`src/rtl/next_pc_unit.sv`:
```
// Fetch PC generator with a one-deep delayed-redirect buffer (keeps the delay slot intact).
// Define NEXT_PC_RAS_EN to build the return-address stack; otherwise RAS outputs are tied to zero.
module next_pc_unit #(
    parameter int unsigned ADDR_W       = 32,
    parameter logic [63:0] RESET_VECTOR = 64'hBFC00000,
    parameter int unsigned RAS_DEPTH    = 4
) (
    input  logic              CLK,
    input  logic              RESET,
    input  logic [31:0]       Instruction,
    input  logic [ADDR_W-1:0] Instr_PC_Plus4,
    input  logic              Decode_Valid,
    input  logic              Jump,
    input  logic              JumpRegister,
    input  logic              Branch,
    input  logic              BranchTaken,
    input  logic              Link,
    input  logic [4:0]        Register,
    input  logic [ADDR_W-1:0] RegisterValue,
    input  logic              FWD_REQ_FREEZE,
    input  logic              IMEM_READY,
    output logic [ADDR_W-1:0] PC,
    output logic              RedirectPending,
    output logic              RedirectOverrun,
    output logic [ADDR_W-1:0] RAS_Top,
    output logic              RAS_Valid,
    output logic              RAS_Mispredict
);

    typedef enum logic {StNormal, StPending} state_e;

    localparam logic [ADDR_W-1:0] ResetPc = RESET_VECTOR[ADDR_W-1:0];

    state_e            stateQ;
    logic [ADDR_W-1:0] pcQ;
    logic [ADDR_W-1:0] pendingTargetQ;
    logic              overrunQ;
    logic              fadv;
    logic              rev;
    logic [ADDR_W-1:0] target;
    logic [ADDR_W-1:0] branchOffset;
    logic              unusedBits;

    assign fadv = IMEM_READY & ~FWD_REQ_FREEZE;
    assign rev  = Decode_Valid & ~FWD_REQ_FREEZE & (Jump | (Branch & BranchTaken));

    assign branchOffset = {{(ADDR_W - 18){Instruction[15]}}, Instruction[15:0], 2'b00};
    assign unusedBits   = ^Instruction[31:26];

    always_comb begin
        target = Instr_PC_Plus4 + branchOffset;
        if (Jump && JumpRegister) begin
            target = RegisterValue;
        end else if (Jump) begin
            target = {Instr_PC_Plus4[ADDR_W-1:28], Instruction[25:0], 2'b00};
        end
    end

    always_ff @(posedge CLK or negedge RESET) begin
        if (!RESET) begin
            stateQ         <= StNormal;
            pcQ            <= ResetPc;
            pendingTargetQ <= '0;
            overrunQ       <= 1'b0;
        end else begin
            overrunQ <= rev && (stateQ == StPending);
            unique case (stateQ)
                StNormal: begin
                    if (rev && fadv) begin
                        pcQ <= target;
                    end else if (rev) begin
                        pendingTargetQ <= target;
                        stateQ         <= StPending;
                    end else if (fadv) begin
                        pcQ <= pcQ + ADDR_W'(4);
                    end
                end
                StPending: begin
                    // A newer redirect always supersedes the buffered one.
                    if (rev && fadv) begin
                        pcQ    <= target;
                        stateQ <= StNormal;
                    end else if (rev) begin
                        pendingTargetQ <= target;
                    end else if (fadv) begin
                        pcQ    <= pendingTargetQ;
                        stateQ <= StNormal;
                    end
                end
                default: stateQ <= StNormal;
            endcase
        end
    end

    assign PC              = pcQ;
    assign RedirectPending = (stateQ == StPending);
    assign RedirectOverrun = overrunQ;

`ifdef NEXT_PC_RAS_EN
    localparam int unsigned PtrW = $clog2(RAS_DEPTH);
    localparam int unsigned CntW = $clog2(RAS_DEPTH + 1);

    logic [ADDR_W-1:0] rasMem [RAS_DEPTH];
    logic [PtrW-1:0]   rasPtr;
    logic [PtrW-1:0]   ptrInc;
    logic [PtrW-1:0]   ptrDec;
    logic [CntW-1:0]   rasCnt;
    logic              mispredictQ;
    logic              push;
    logic              pop;
    logic [ADDR_W-1:0] pushVal;

    assign push    = rev & Link;
    assign pop     = rev & JumpRegister & (Register == 5'd31);
    assign pushVal = Instr_PC_Plus4 + ADDR_W'(4);
    assign ptrInc  = (rasPtr == PtrW'(RAS_DEPTH - 1)) ? '0 : rasPtr + PtrW'(1);
    assign ptrDec  = (rasPtr == '0) ? PtrW'(RAS_DEPTH - 1) : rasPtr - PtrW'(1);

    // rasPtr is the next write slot; the top entry sits just below it.
    always_ff @(posedge CLK or negedge RESET) begin
        if (!RESET) begin
            rasPtr      <= '0;
            rasCnt      <= '0;
            mispredictQ <= 1'b0;
            for (int i = 0; i < RAS_DEPTH; i++) begin
                rasMem[i] <= '0;
            end
        end else begin
            mispredictQ <= pop && (rasCnt != '0) && (RAS_Top != RegisterValue);
            if (push && pop && (rasCnt != '0)) begin
                rasMem[ptrDec] <= pushVal;
            end else if (push) begin
                // Full stack: the slot at rasPtr holds the oldest entry and is overwritten.
                rasMem[rasPtr] <= pushVal;
                rasPtr         <= ptrInc;
                if (rasCnt != CntW'(RAS_DEPTH)) begin
                    rasCnt <= rasCnt + CntW'(1);
                end
            end else if (pop && (rasCnt != '0)) begin
                rasPtr <= ptrDec;
                rasCnt <= rasCnt - CntW'(1);
            end
        end
    end

    assign RAS_Valid      = (rasCnt != '0);
    assign RAS_Top        = RAS_Valid ? rasMem[ptrDec] : '0;
    assign RAS_Mispredict = mispredictQ;
`else
    logic unusedRas;

    assign unusedRas      = ^{Link, Register};
    assign RAS_Top        = '0;
    assign RAS_Valid      = 1'b0;
    assign RAS_Mispredict = 1'b0;
`endif

endmodule

```
`config.mk`:
```
export PLATFORM = asap7
export DESIGN_NAME = next_pc_unit
export DESIGN_NICKNAME = d
export VERILOG_FILES = /design/src/rtl/next_pc_unit.sv
export SDC_FILE = /design/constraint.sdc
export NUM_CORES = 1
export LEC_CHECK = 0
export ABC_AREA = 1
export BUFFER_PORTS_ARGS = -buffer_cell BUFx3_ASAP7_75t_R
export CORE_MARGIN = 2
export CORE_UTILIZATION = 58
export CORNER = TC
export DETAILED_ROUTE_END_ITERATION = 12
export GPL_TIMING_DRIVEN = 1
export PLACE_DENSITY = 0.84
export RECOVER_POWER = 25
export SYNTH_ARGS = -nofsm -noshare
export SYNTH_HDL_FRONTEND = slang
export SYNTH_SLANG_ARGS = --single-unit
```
`constraint.sdc`:
```
# times in ps, capacitances in fF
create_clock -name CLK -period 410 [get_ports CLK]
set_input_delay 41 -clock CLK [delete_from_list [all_inputs] [get_ports CLK]]
set_output_delay 41 -clock CLK [all_outputs]
set_load 2 [all_outputs]
```
==> impl_metrics.tcl, run 1 <==
set metrics [dict create \
    status "finished with violations" \
    violations "max-slew violations" \
    ys_ff_latch 66 \
    timing.hold.ws_ps 16.19 \
    postRouteAntennaNets 0 \
    crit_buf_inv 0 \
    fin_crit_sh_pct 91.38 \
    diodes 0 \
    min_path_cells 4 \
    wl_per_cell_microns 2.026 \
    clockBufferDepth 2 \
    critPathMaxFanout 8 \
    grt_pass1_vias 8343 \
    cts_root_buf "BUFx4" \
    clock_sinks 66 \
    synth_warnings 1 \
    required_ps 455 \
    grt_pass1_wl_mm 4.164 \
    start_util_pct 59.90 \
    fin_tns_setup_ps 0 \
    fillers 1147 \
    fmax_mhz 2669 \
    postCtsSetupBuffers 0 \
    area_delta_synth_final_pct 13.26 \
    critPathCaptureType "flop" \
    maxSlewViolCount 44 \
    drive_gt1_share_pct 27.34 \
    grt_usage_pct 9.688 \
    dp_hpwl_mm 2.266 \
    leakagePower_nw 91.12 \
    viasPerCell 6.917 \
    cellPowerDensity_nw_per_um2 6596 \
    worst_clock_skew_ps 4.894 \
    rsz0062_at_grt "no" \
    post_cts_resized 0 \
    ys.flop_type "DFFASRHQNx1" \
    m2Wirelength_microns 902 \
    die_w_microns 18.16 \
    wl_m4_microns 271 \
    synth_top_area_cell "DFFASRHQNx1" \
    worstMarginPinSlew_ps 335.1 \
    cts_buffers 9 \
    syn_inst 1013 \
    worstPathArrival_ps 419 \
    cp_top_family "simple AND/OR/NAND/NOR gates" \
    netlist_area_sq_um 116.2 \
    ys_top_cells_by_area "DFFASRHQNx1, OAI21x1, AOI21x1" \
    start_kind "flop" \
    core_sq_um 194.1 \
    hold_class "primary input to flop" \
    drc 0 \
    worst_path_max_delay_cell "DFFASRHQNx1" \
    row_count 51 \
    wl_mm 2.630 \
    critical_path_class "flop to flop" \
    dieArea_sq_um 329.7 \
    io_buffers 132 \
    synthArstFlopShare_pct 100.0 \
    path_cells "NOR2x1, NAND2x2, NOR2x2, AND3x1, NAND2x2, OR3x2, NOR2x2, NAND2x2, NAND2x1, AOI21x1, AOI21x1" \
    nets 1303 \
    cts_tree "built" \
    finalWeightedCongestion 0.5814 \
    synth_top_area_share_pct 21.52 \
    h-tree-depth 3 \
    ioPinCount 179 \
    first_iter_violations 283 \
    fin_crit_ps 374.7 \
    cpMostUsedCell "NAND2x2" \
    yosysUniqueCellTypes 40 \
    dr.pass1.iters 4 \
    ir_drop_uv 2300 \
    grt_overflow 0 \
    wl_m3_mm 1.258 \
    grt_max_degree 67 \
    syn_avg_cell_area_sq_um 0.1148 \
    crit_cells 11 \
    finalHoldViolCount 0 \
    rr_worst_depth 11 \
    path_clk_slew_ps 24 \
    maxCapViolations 0 \
    slew_headroom_pct -4.725 \
    max_stage_delay_ps 77 \
    final-setup-viol-count 0 \
    routed-via-count 8978 \
    die_h_microns 18.16 \
    clock_latency_ps 64 \
    synth-seq-area-share_pct 21.52 \
]
layout make-up:
cell class,instances,area (sq um),area share (%)
multi-input cells,728,78.46,59.59
tie cells,100,4.374,3.322
inverters,144,6.517,4.950
well taps,102,2.974,2.259
repair buffers,142,12.57,9.546
clock inverters,5,0.4228,0.3212
clock buffers,11,1.327,1.008
flip-flops and latches,66,25.02,19.00
cell usage in the layout, fill, tap and decap left out, types with 3 or more instances in the layout:
cell and n:
AND2x2 21, TIELOx1 34, AO221x1 4, OA22x2 4, OR3x1 9, AO21x1 83
NAND2x2 13, OA21x2 35, AND3x1 27, XNOR2x2 14, NOR2x1 111, BUFx6f 3
OA211x2 6, OR4x1 3, INVx2 15, NAND2x1 103, OAI21x1 104, BUFx4 9
AOI21x1 93, DFFASRHQNx1 66, BUFx3 137, INVx4 4, AO22x1 3, AOI22x1 11
NOR2x2 7, OR2x2 6, AO32x1 8, XOR2x2 46, INVx1 129, TIEHIx1 66
NAND3x1 10
path summary, 6_finish.rpt:
check | startpoint | endpoint | slack, ps
min reg2reg | pendingTargetQ[19] | pendingTargetQ[19] | 56
min in group asynchronous | RESET | PC[30] | 32
max reg2reg | PC[3] | PC[26] | 35
max in group asynchronous | RESET | PC[26] | 256
min | RegisterValue[16] | pendingTargetQ[16] | 16
max | PC[3] | PC[26] | 35
report_power, final:
part | switching, W | internal [W]
Clock | 0.0000749 | 0.0000652
Combinational | 0.000255 | 0.000202
Sequential | 0.0000396 | 0.000232
Total | 0.000370 | 0.000499
stage by stage:
stage	worst slack, ps	power (W)	instances	instance area, sq um	utilization, %
floorplan	73.14	0.0006331	1111	120.5	-
global placement	31.90	0.0007276	1281	129.8	66.91
detailed placement	26.03	0.0007329	1281	129.8	66.91
CTS	40.45	0.0008697	1298	131.7	67.85
global route	25.82	0.0009008	1298	131.7	67.84
finish	35.35	0.0008684	1298	131.7	67.84
kinds of logic after synthesis:
kind of cell	Yosys count	synth area share (%)
other	2	0.07525
buffers and inverters	217	10.91
AO/OA/AOI/OAI	353	33.54
adder cells (fa/ha/maj)	2	0.2885
flip-flops	66	21.52
AND/OR/NAND/NOR	311	25.08
XOR/XNOR	62	8.579
per-layer routing:
metal  vias to the layer above  track usage, %
M7                           -               0
M6                           2               0
M5                           2           4.177
M4                         150           2.060
M3                         535           19.40
M2                        4756           21.57
M1                        3533               -
flip-flops by register name, summed over array words and instances, names as in the netlist:
signal and count:
RedirectOverrun 1, RedirectPending 1, PC 32, pendingTargetQ 32
cells in the mapped netlist, drive strengths merged (3+ instances only):
library cell,instances
AND2,21
AND3,27
AO21,83
AO22,3
AO221,4
AO32,8
AOI21,93
AOI22,11
BUF,73
DFFASRHQN,66
INV,144
NAND2,116
NAND3,10
NOR2,118
OA21,35
OA211,6
OA22,4
OAI21,104
OR2,6
OR3,10
OR4,3
XNOR2,14
XOR2,48
worst reg2reg max path, delay by kind of cell (launching register included):
kind,cells,stage delay [ps]
compound gates,2,26
simple gates,9,253
flops,1,77
repair_timing:
action / 4_1_cts / 5_1_grt
setup endpoints to repair: 0 / 0
hold buffers: 1 / 0
endpoints found under the hold margin: 1 / 0
Note: power is estimated with default switching activity, not from simulation.
==> run 2, diff against run 1 <==
- ABC_AREA: 1 -> unset
- CORE_UTILIZATION: 58 -> 57
==> run 2 against run 1 <==
  * The flow now finishes without violations
  * Wire length fell by 2.1%
  * Synthesized cell count decreased by 13%
  * Clock power hardly changed
  * Utilization grew 0.25 points
  * Setup slack worse by 23 ps
  * Synthesized area shrank 10%
  * Global-route usage up 0.26 points
  * Count of clock-buffer cells in the layout grew 3
  * Die area decreased by 6.8%
  * Critical endpoint is now PC[31]
  * Largest power group unchanged
==> impl_metrics.tcl, run 2 <==
set metrics [dict create \
    ioPinCount 179 \
    grt_overflow 0 \
    final_common_cell "BUFx3" \
    finalHoldViolCount 0 \
    cts_buffers 9 \
    dr.pass1.iters 4 \
    path_cells "OR5x1, OR4x1, BUFx3, OR3x1, OR3x1, OR3x1, XNOR2x2, OA21x2, AO21x1, OAI21x1" \
    status "completed" \
    syn_inst 877 \
    drc 0 \
    postRouteAntennaNets 0 \
    row_count 49 \
    synthTopCellsByCount "AO21x1, BUFx2, INVx1" \
    die_h_microns 17.53 \
    start_kind "flop" \
    maxSlewViolCount 0 \
    cellPowerDensity_nw_per_um2 7002 \
    nets 1175 \
    max_stage_delay_ps 63 \
    slew_headroom_pct 17.79 \
    fin_crit_sh_pct 97.09 \
    worst_path_max_delay_cell "DFFASRHQNx1" \
    synth_comb_area_leader "compound AO/OA/AOI/OAI gates" \
    m2Wirelength_microns 852 \
    post_cts_resized 0 \
    clock_latency_ps 63 \
    grt_max_degree 51 \
    ir_drop_uv 1988 \
    synth_warnings 1 \
    clockBufferDepth 2 \
    hold_class "primary input to flop" \
    dieArea_sq_um 307.2 \
    io_buffers 132 \
    required_ps 455 \
    ys_ff_latch 66 \
    critPathMaxFanout 6 \
    yosys.area_share.adder_pct 1.076 \
    synth_most_common_cell "AO21x1" \
    netlist_area_sq_um 104.3 \
    worstMarginPinSlew_ps 263.1 \
    dp_hpwl_mm 2.112 \
    first_iter_violations 263 \
    layout_common_cells "BUFx3, AO21x1, INVx1, DFFASRHQNx1, TIEHIx1" \
    final-setup-viol-count 0 \
    critical_path_class "flop to flop" \
    finalWeightedCongestion 0.5803 \
    grt_usage_pct 9.948 \
    ys.flop_type "DFFASRHQNx1" \
    viasPerCell 7.558 \
    syn_avg_cell_area_sq_um 0.1190 \
    drive_gt1_share_pct 41.52 \
    synthArstFlopShare_pct 100.0 \
    synth_top_area_share_pct 23.98 \
    leakagePower_nw 90.37 \
    wl_m4_microns 363 \
    grt_pass1_wl_mm 4.004 \
    wl_mm 2.575 \
    synth-seq-area-share_pct 23.98 \
    path_clk_slew_ps 21 \
    critPathCaptureType "flop" \
    worst_clock_skew_ps 3.994 \
    wl_per_cell_microns 2.210 \
    rsz0062_at_grt "no" \
    start_util_pct 58.64 \
    fillers 1043 \
    area_delta_synth_final_pct 16.11 \
    grt_pass1_vias 7730 \
    core_sq_um 177.9 \
    wl_m3_mm 1.194 \
    worstPathArrival_ps 443 \
    clock_sinks 66 \
    synth_compound_area_share_pct 31.52 \
    fin_crit_ps 398.1 \
    cts_tree "built" \
    final_cells 1165 \
    routed-via-count 8805 \
    yosysUniqueCellTypes 39 \
    cts_root_buf "BUFx4" \
    cpMostUsedCell "OR3x1" \
    fin_util_pct 68.09 \
    diodes 0 \
    h-tree-depth 3 \
    ys_top_cells_by_area "DFFASRHQNx1, AO21x1, XNOR2x2" \
    fmax_mhz 2512 \
    synth-xor-area-share_pct 10.93 \
    maxCapViolations 0 \
    synth_top_area_cell "DFFASRHQNx1" \
    die_w_microns 17.53 \
    placedCellCount 1149 \
    synth_simple_gate_area_share_pct 22.88 \
]
-- run 2: changes by cell type in the layout (fill, tap and decap cells not counted), moves of 34 or more --
cell / previous run / this run
OAI21x1: 104 / 27
AND2x2: 21 / 59
NOR2x1: 111 / 25
AOI21x1: 93 / 33
XNOR2x2: 14 / 48
INVx1: 129 / 82
NAND2x1: 103 / 56
OA211x2: 6 / 50
-- run 2: logic make-up after synthesis --
group,Yosys count
XOR/XNOR,71
AO/OA/AOI/OAI,299
AND/OR/NAND/NOR,262
buffers and inverters,169
flip-flops,66
other,2
adder cells (fa/ha/maj),8
-- run 2: path summary, 6_finish.rpt --
check | from | to | slack (ps) | cells after the start
max in group asynchronous | RESET | PC[20] | 238 | 3
setup reg to reg | PC[6] | PC[31] | 12 | 10
hold reg to reg | pendingTargetQ[15] | pendingTargetQ[15] | 56 | 1
min in group asynchronous | RESET | PC[0] | 29 | 2
hold / removal | FWD_REQ_FREEZE | RedirectOverrun | 17 | 3
setup / recovery | PC[6] | PC[31] | 12 | 10
-- run 2: through the flow --
stage | power [W] | setup slack, ps | cell area, sq um | TNS (ps) | hold WS [ps]
final | 0.0008482 | 11.93 | 121.1 | 0 | 16.74
after global routing | 0.0008769 | 5.987 | 121.1 | 0 | 15.13
after CTS | 0.0008469 | 13.93 | 121.1 | 0 | 3.469
after detailed placement | 0.0007127 | 16.91 | 119.4 | 0 | 56.44
after global placement | 0.0007071 | 19.62 | 119.4 | 0 | 55.64
after floorplan | 0.0006009 | -26.95 | 108.6 | -58.83 | 14.33
-- run 2: worst max-delay path, delay by kind of cell (launching register included) --
kind            cells  cell delay (ps)
simple gates        5              203
flops               1               63
xor+xnor            1               26
buf+inv             1               27
compound gates      3               58
-- run 2: what timing repair did --
item                      CTS  global route
setup buffers               0             0
hold endpoints to repair    0             8
hold buffers                0             1
-- run 2: area by class of cell --
type	instances	area [sq um]	area share, %
multi-input cells	640	69.27	57.19
flip-flops and latches	66	25.02	20.65
repair buffers	164	14.32	11.82
tie cells	100	4.374	3.611
inverters	82	3.587	2.961
well taps	98	2.858	2.359
clock buffers	14	1.618	1.336
clock inverters	1	0.08748	0.07222
-- run 2: power breakdown --
part | internal, W | total (W) | switching [W]
Sequential | 0.000235 | 0.000277 | 0.0000421
Clock | 0.0000716 | 0.000139 | 0.0000670
Combinational | 0.000228 | 0.000432 | 0.000204
Total | 0.000535 | 0.000848 | 0.000313
-- run 2: metal layers --
layer  vias up  GRT usage, %  share of wire, %
M1        3306             -                 -
M2        4627         23.38                33
M3         741         18.79                46
M4         129         2.625                14
M5           2         3.889               6.3
M6           0             0             0.078
M7           -             0                 0
==> run 3, diff against run 2 <==
--- a/config.mk
+++ b/config.mk
@@ -9,3 +9,3 @@
 export CORE_MARGIN = 2
-export CORE_UTILIZATION = 57
+export CORE_UTILIZATION = 60
 export CORNER = TC
@@ -13,3 +13,3 @@
 export GPL_TIMING_DRIVEN = 1
-export PLACE_DENSITY = 0.84
+export PLACE_DENSITY = 0.88
 export RECOVER_POWER = 25
==> constraint.sdc (replaced) <==
# times in ps, capacitances in fF
create_clock -name CLK -period 478 [get_ports CLK]
set_input_delay 71.7 -clock CLK [delete_from_list [all_inputs] [get_ports CLK]]
set_output_delay 71.7 -clock CLK [all_outputs]
set_load 2 [all_outputs]
==> run 3 against run 2 <==
  * Via count hardly changed
  * Register-to-register slack improved by 27 ps
  * Sequential share of layout area is 0.19 points higher
  * Cell count fell by 1.5%
  * Non-clock buffer count is 16 lower
  * Utilization up 2.5 points
==> impl_metrics.tcl, run 3 (synthesis gave the netlist of run 2 again) <==
set metrics [dict create \
    status "completed" \
    hold_class "primary input to asynchronous set/reset pin" \
    postCtsSetupBuffers 0 \
    fin_crit_sh_pct 91.87 \
    wl_m3_mm 1.178 \
    clockBufferDepth 2 \
    max_stage_delay_ps 77 \
    core_sq_um 170.1 \
    cts_root_buf "BUFx4" \
    worstPathArrival_ps 484 \
    grt_usage_pct 10.03 \
    postRouteAntennaNets 0 \
    io_buffers 132 \
    required_ps 523 \
    ir_drop_uv 1817 \
    grt_overflow 0 \
    final_common_cell "BUFx3" \
    dr.pass1.iters 4 \
    clock_latency_ps 62 \
    worst_path_max_delay_cell "DFFASRHQNx1" \
    grt_pass1_vias 7710 \
    dp_hpwl_mm 2.047 \
    cts_buffers 9 \
    maxSlewViolCount 0 \
    r2r-end "PC[31]" \
    crit_end "PC[31]" \
    path_cells "OR5x1, OR4x1, OR3x1, OR3x1, OR3x1, XNOR2x2, OA21x2, AO21x1, OAI21x1" \
    dp_slack_ps 44.41 \
    h-tree-depth 3 \
    start_kind "flop" \
    leakagePower_nw 88.79 \
    critical_path_class "flop to flop" \
    viasPerCell 7.664 \
    critPathCaptureType "flop" \
    worstMarginPinSlew_ps 257.9 \
    clock_sinks 66 \
    fmax_mhz 2277 \
    finalWeightedCongestion 0.5589 \
    dieArea_sq_um 295.3 \
    routed-via-count 8798 \
    wl_m4_microns 371 \
    m2Wirelength_microns 833 \
    reg2reg_setup_slack_ps 39 \
    cts_tree "built" \
    cts_hold_buf 0 \
    wl_per_cell_microns 2.216 \
    worst_clock_skew_ps 3.399 \
    rsz0062_at_grt "no" \
    drc 0 \
    nets 1159 \
    ioPinCount 179 \
    fin_crit_ps 439.1 \
    critPathMaxFanout 7 \
    crit_start "PC[3]" \
    diodes 0 \
    post_cts_resized 0 \
    first_iter_violations 270 \
    die_w_microns 17.19 \
    final-setup-viol-count 0 \
    layout_common_cells "BUFx3, AO21x1, INVx1, DFFASRHQNx1, TIEHIx1" \
    grt_pass1_wl_mm 3.944 \
    cellPowerDensity_nw_per_um2 6074 \
    cpMostUsedCell "OR3x1" \
    wl_mm 2.544 \
    row_count 48 \
    finalHoldViolCount 0 \
    rr_worst_depth 9 \
    area_delta_synth_final_pct 15.05 \
    die_h_microns 17.19 \
    slew_headroom_pct 19.41 \
    fin_tns_setup_ps 0 \
    maxCapViolations 0 \
    r2r_start "PC[3]" \
    path_clk_slew_ps 21 \
    fin_ws_ps 38.86 \
    drive_gt1_share_pct 40.68 \
    grt_max_degree 50 \
    start_util_pct 61.34 \
]
## run 3: final cells by class
cell class                 count  area [sq um]
tap                           96         2.799
sequential                    66         25.02
inverter                      82         3.587
timing repair buffer         148         13.05
fill                         944         50.04
tie                          100         4.374
clock buffer                  16         1.925
multi-input combinational    640         69.27
## run 3: per-layer routing
metal  vias to the layer above  global-route usage (%)  share of wire, %
M3                         785                   19.02                46
M1                        3275                       -                 -
M2                        4603                   22.84                33
M4                         135                   2.866                15
M6                           0                       0                 0
M7                           -                       0                 0
M5                           0                   4.371               6.3
## run 3: stage by stage
step | std cells | utilization (%) | total power (W) | area [sq um] | hold slack [ps]
floorplan | 975 | - | 0.0005155 | 108.6 | 45.03
detailed placement | 1132 | 69.45 | 0.0006009 | 118.1 | 56.35
CTS | 1148 | 70.58 | 0.0007277 | 120.0 | 34.34
global route | 1148 | 70.58 | 0.0007526 | 120.0 | 42.52
finish | 1148 | 70.58 | 0.0007290 | 120.0 | 43.52
global placement | 1132 | 69.45 | 0.0005959 | 118.1 | 55.66
## run 3: how the worst min path moves through the flow
stage / from / end / slack (ps) / depth (start not counted)
finish: RESET / PC[1] / 44 / 1
global route: FWD_REQ_FREEZE / RedirectOverrun / 43 / 3
CTS: RESET / pendingTargetQ[19] / 34 / 1
detailed placement: pendingTargetQ[4] / pendingTargetQ[4] / 56 / 1
global placement: pendingTargetQ[15] / pendingTargetQ[15] / 56 / 1
floorplan: RESET / PC[22] / 45 / 0
## run 3: worst max-delay path, delay by kind of cell (launching register included)
kind            cells  cell delay, ps
simple gates        5             257
compound gates      3              57
xor+xnor            1              27
flops               1              77
## run 3: power by group
part / switching (W) / leakage [nW] / internal [W] / total (W)
Combinational: 0.000167 / 74.4 / 0.000188 / 0.000355
Clock: 0.0000571 / 2.44 / 0.0000729 / 0.000130
Sequential: 0.0000423 / 12.0 / 0.000202 / 0.000244
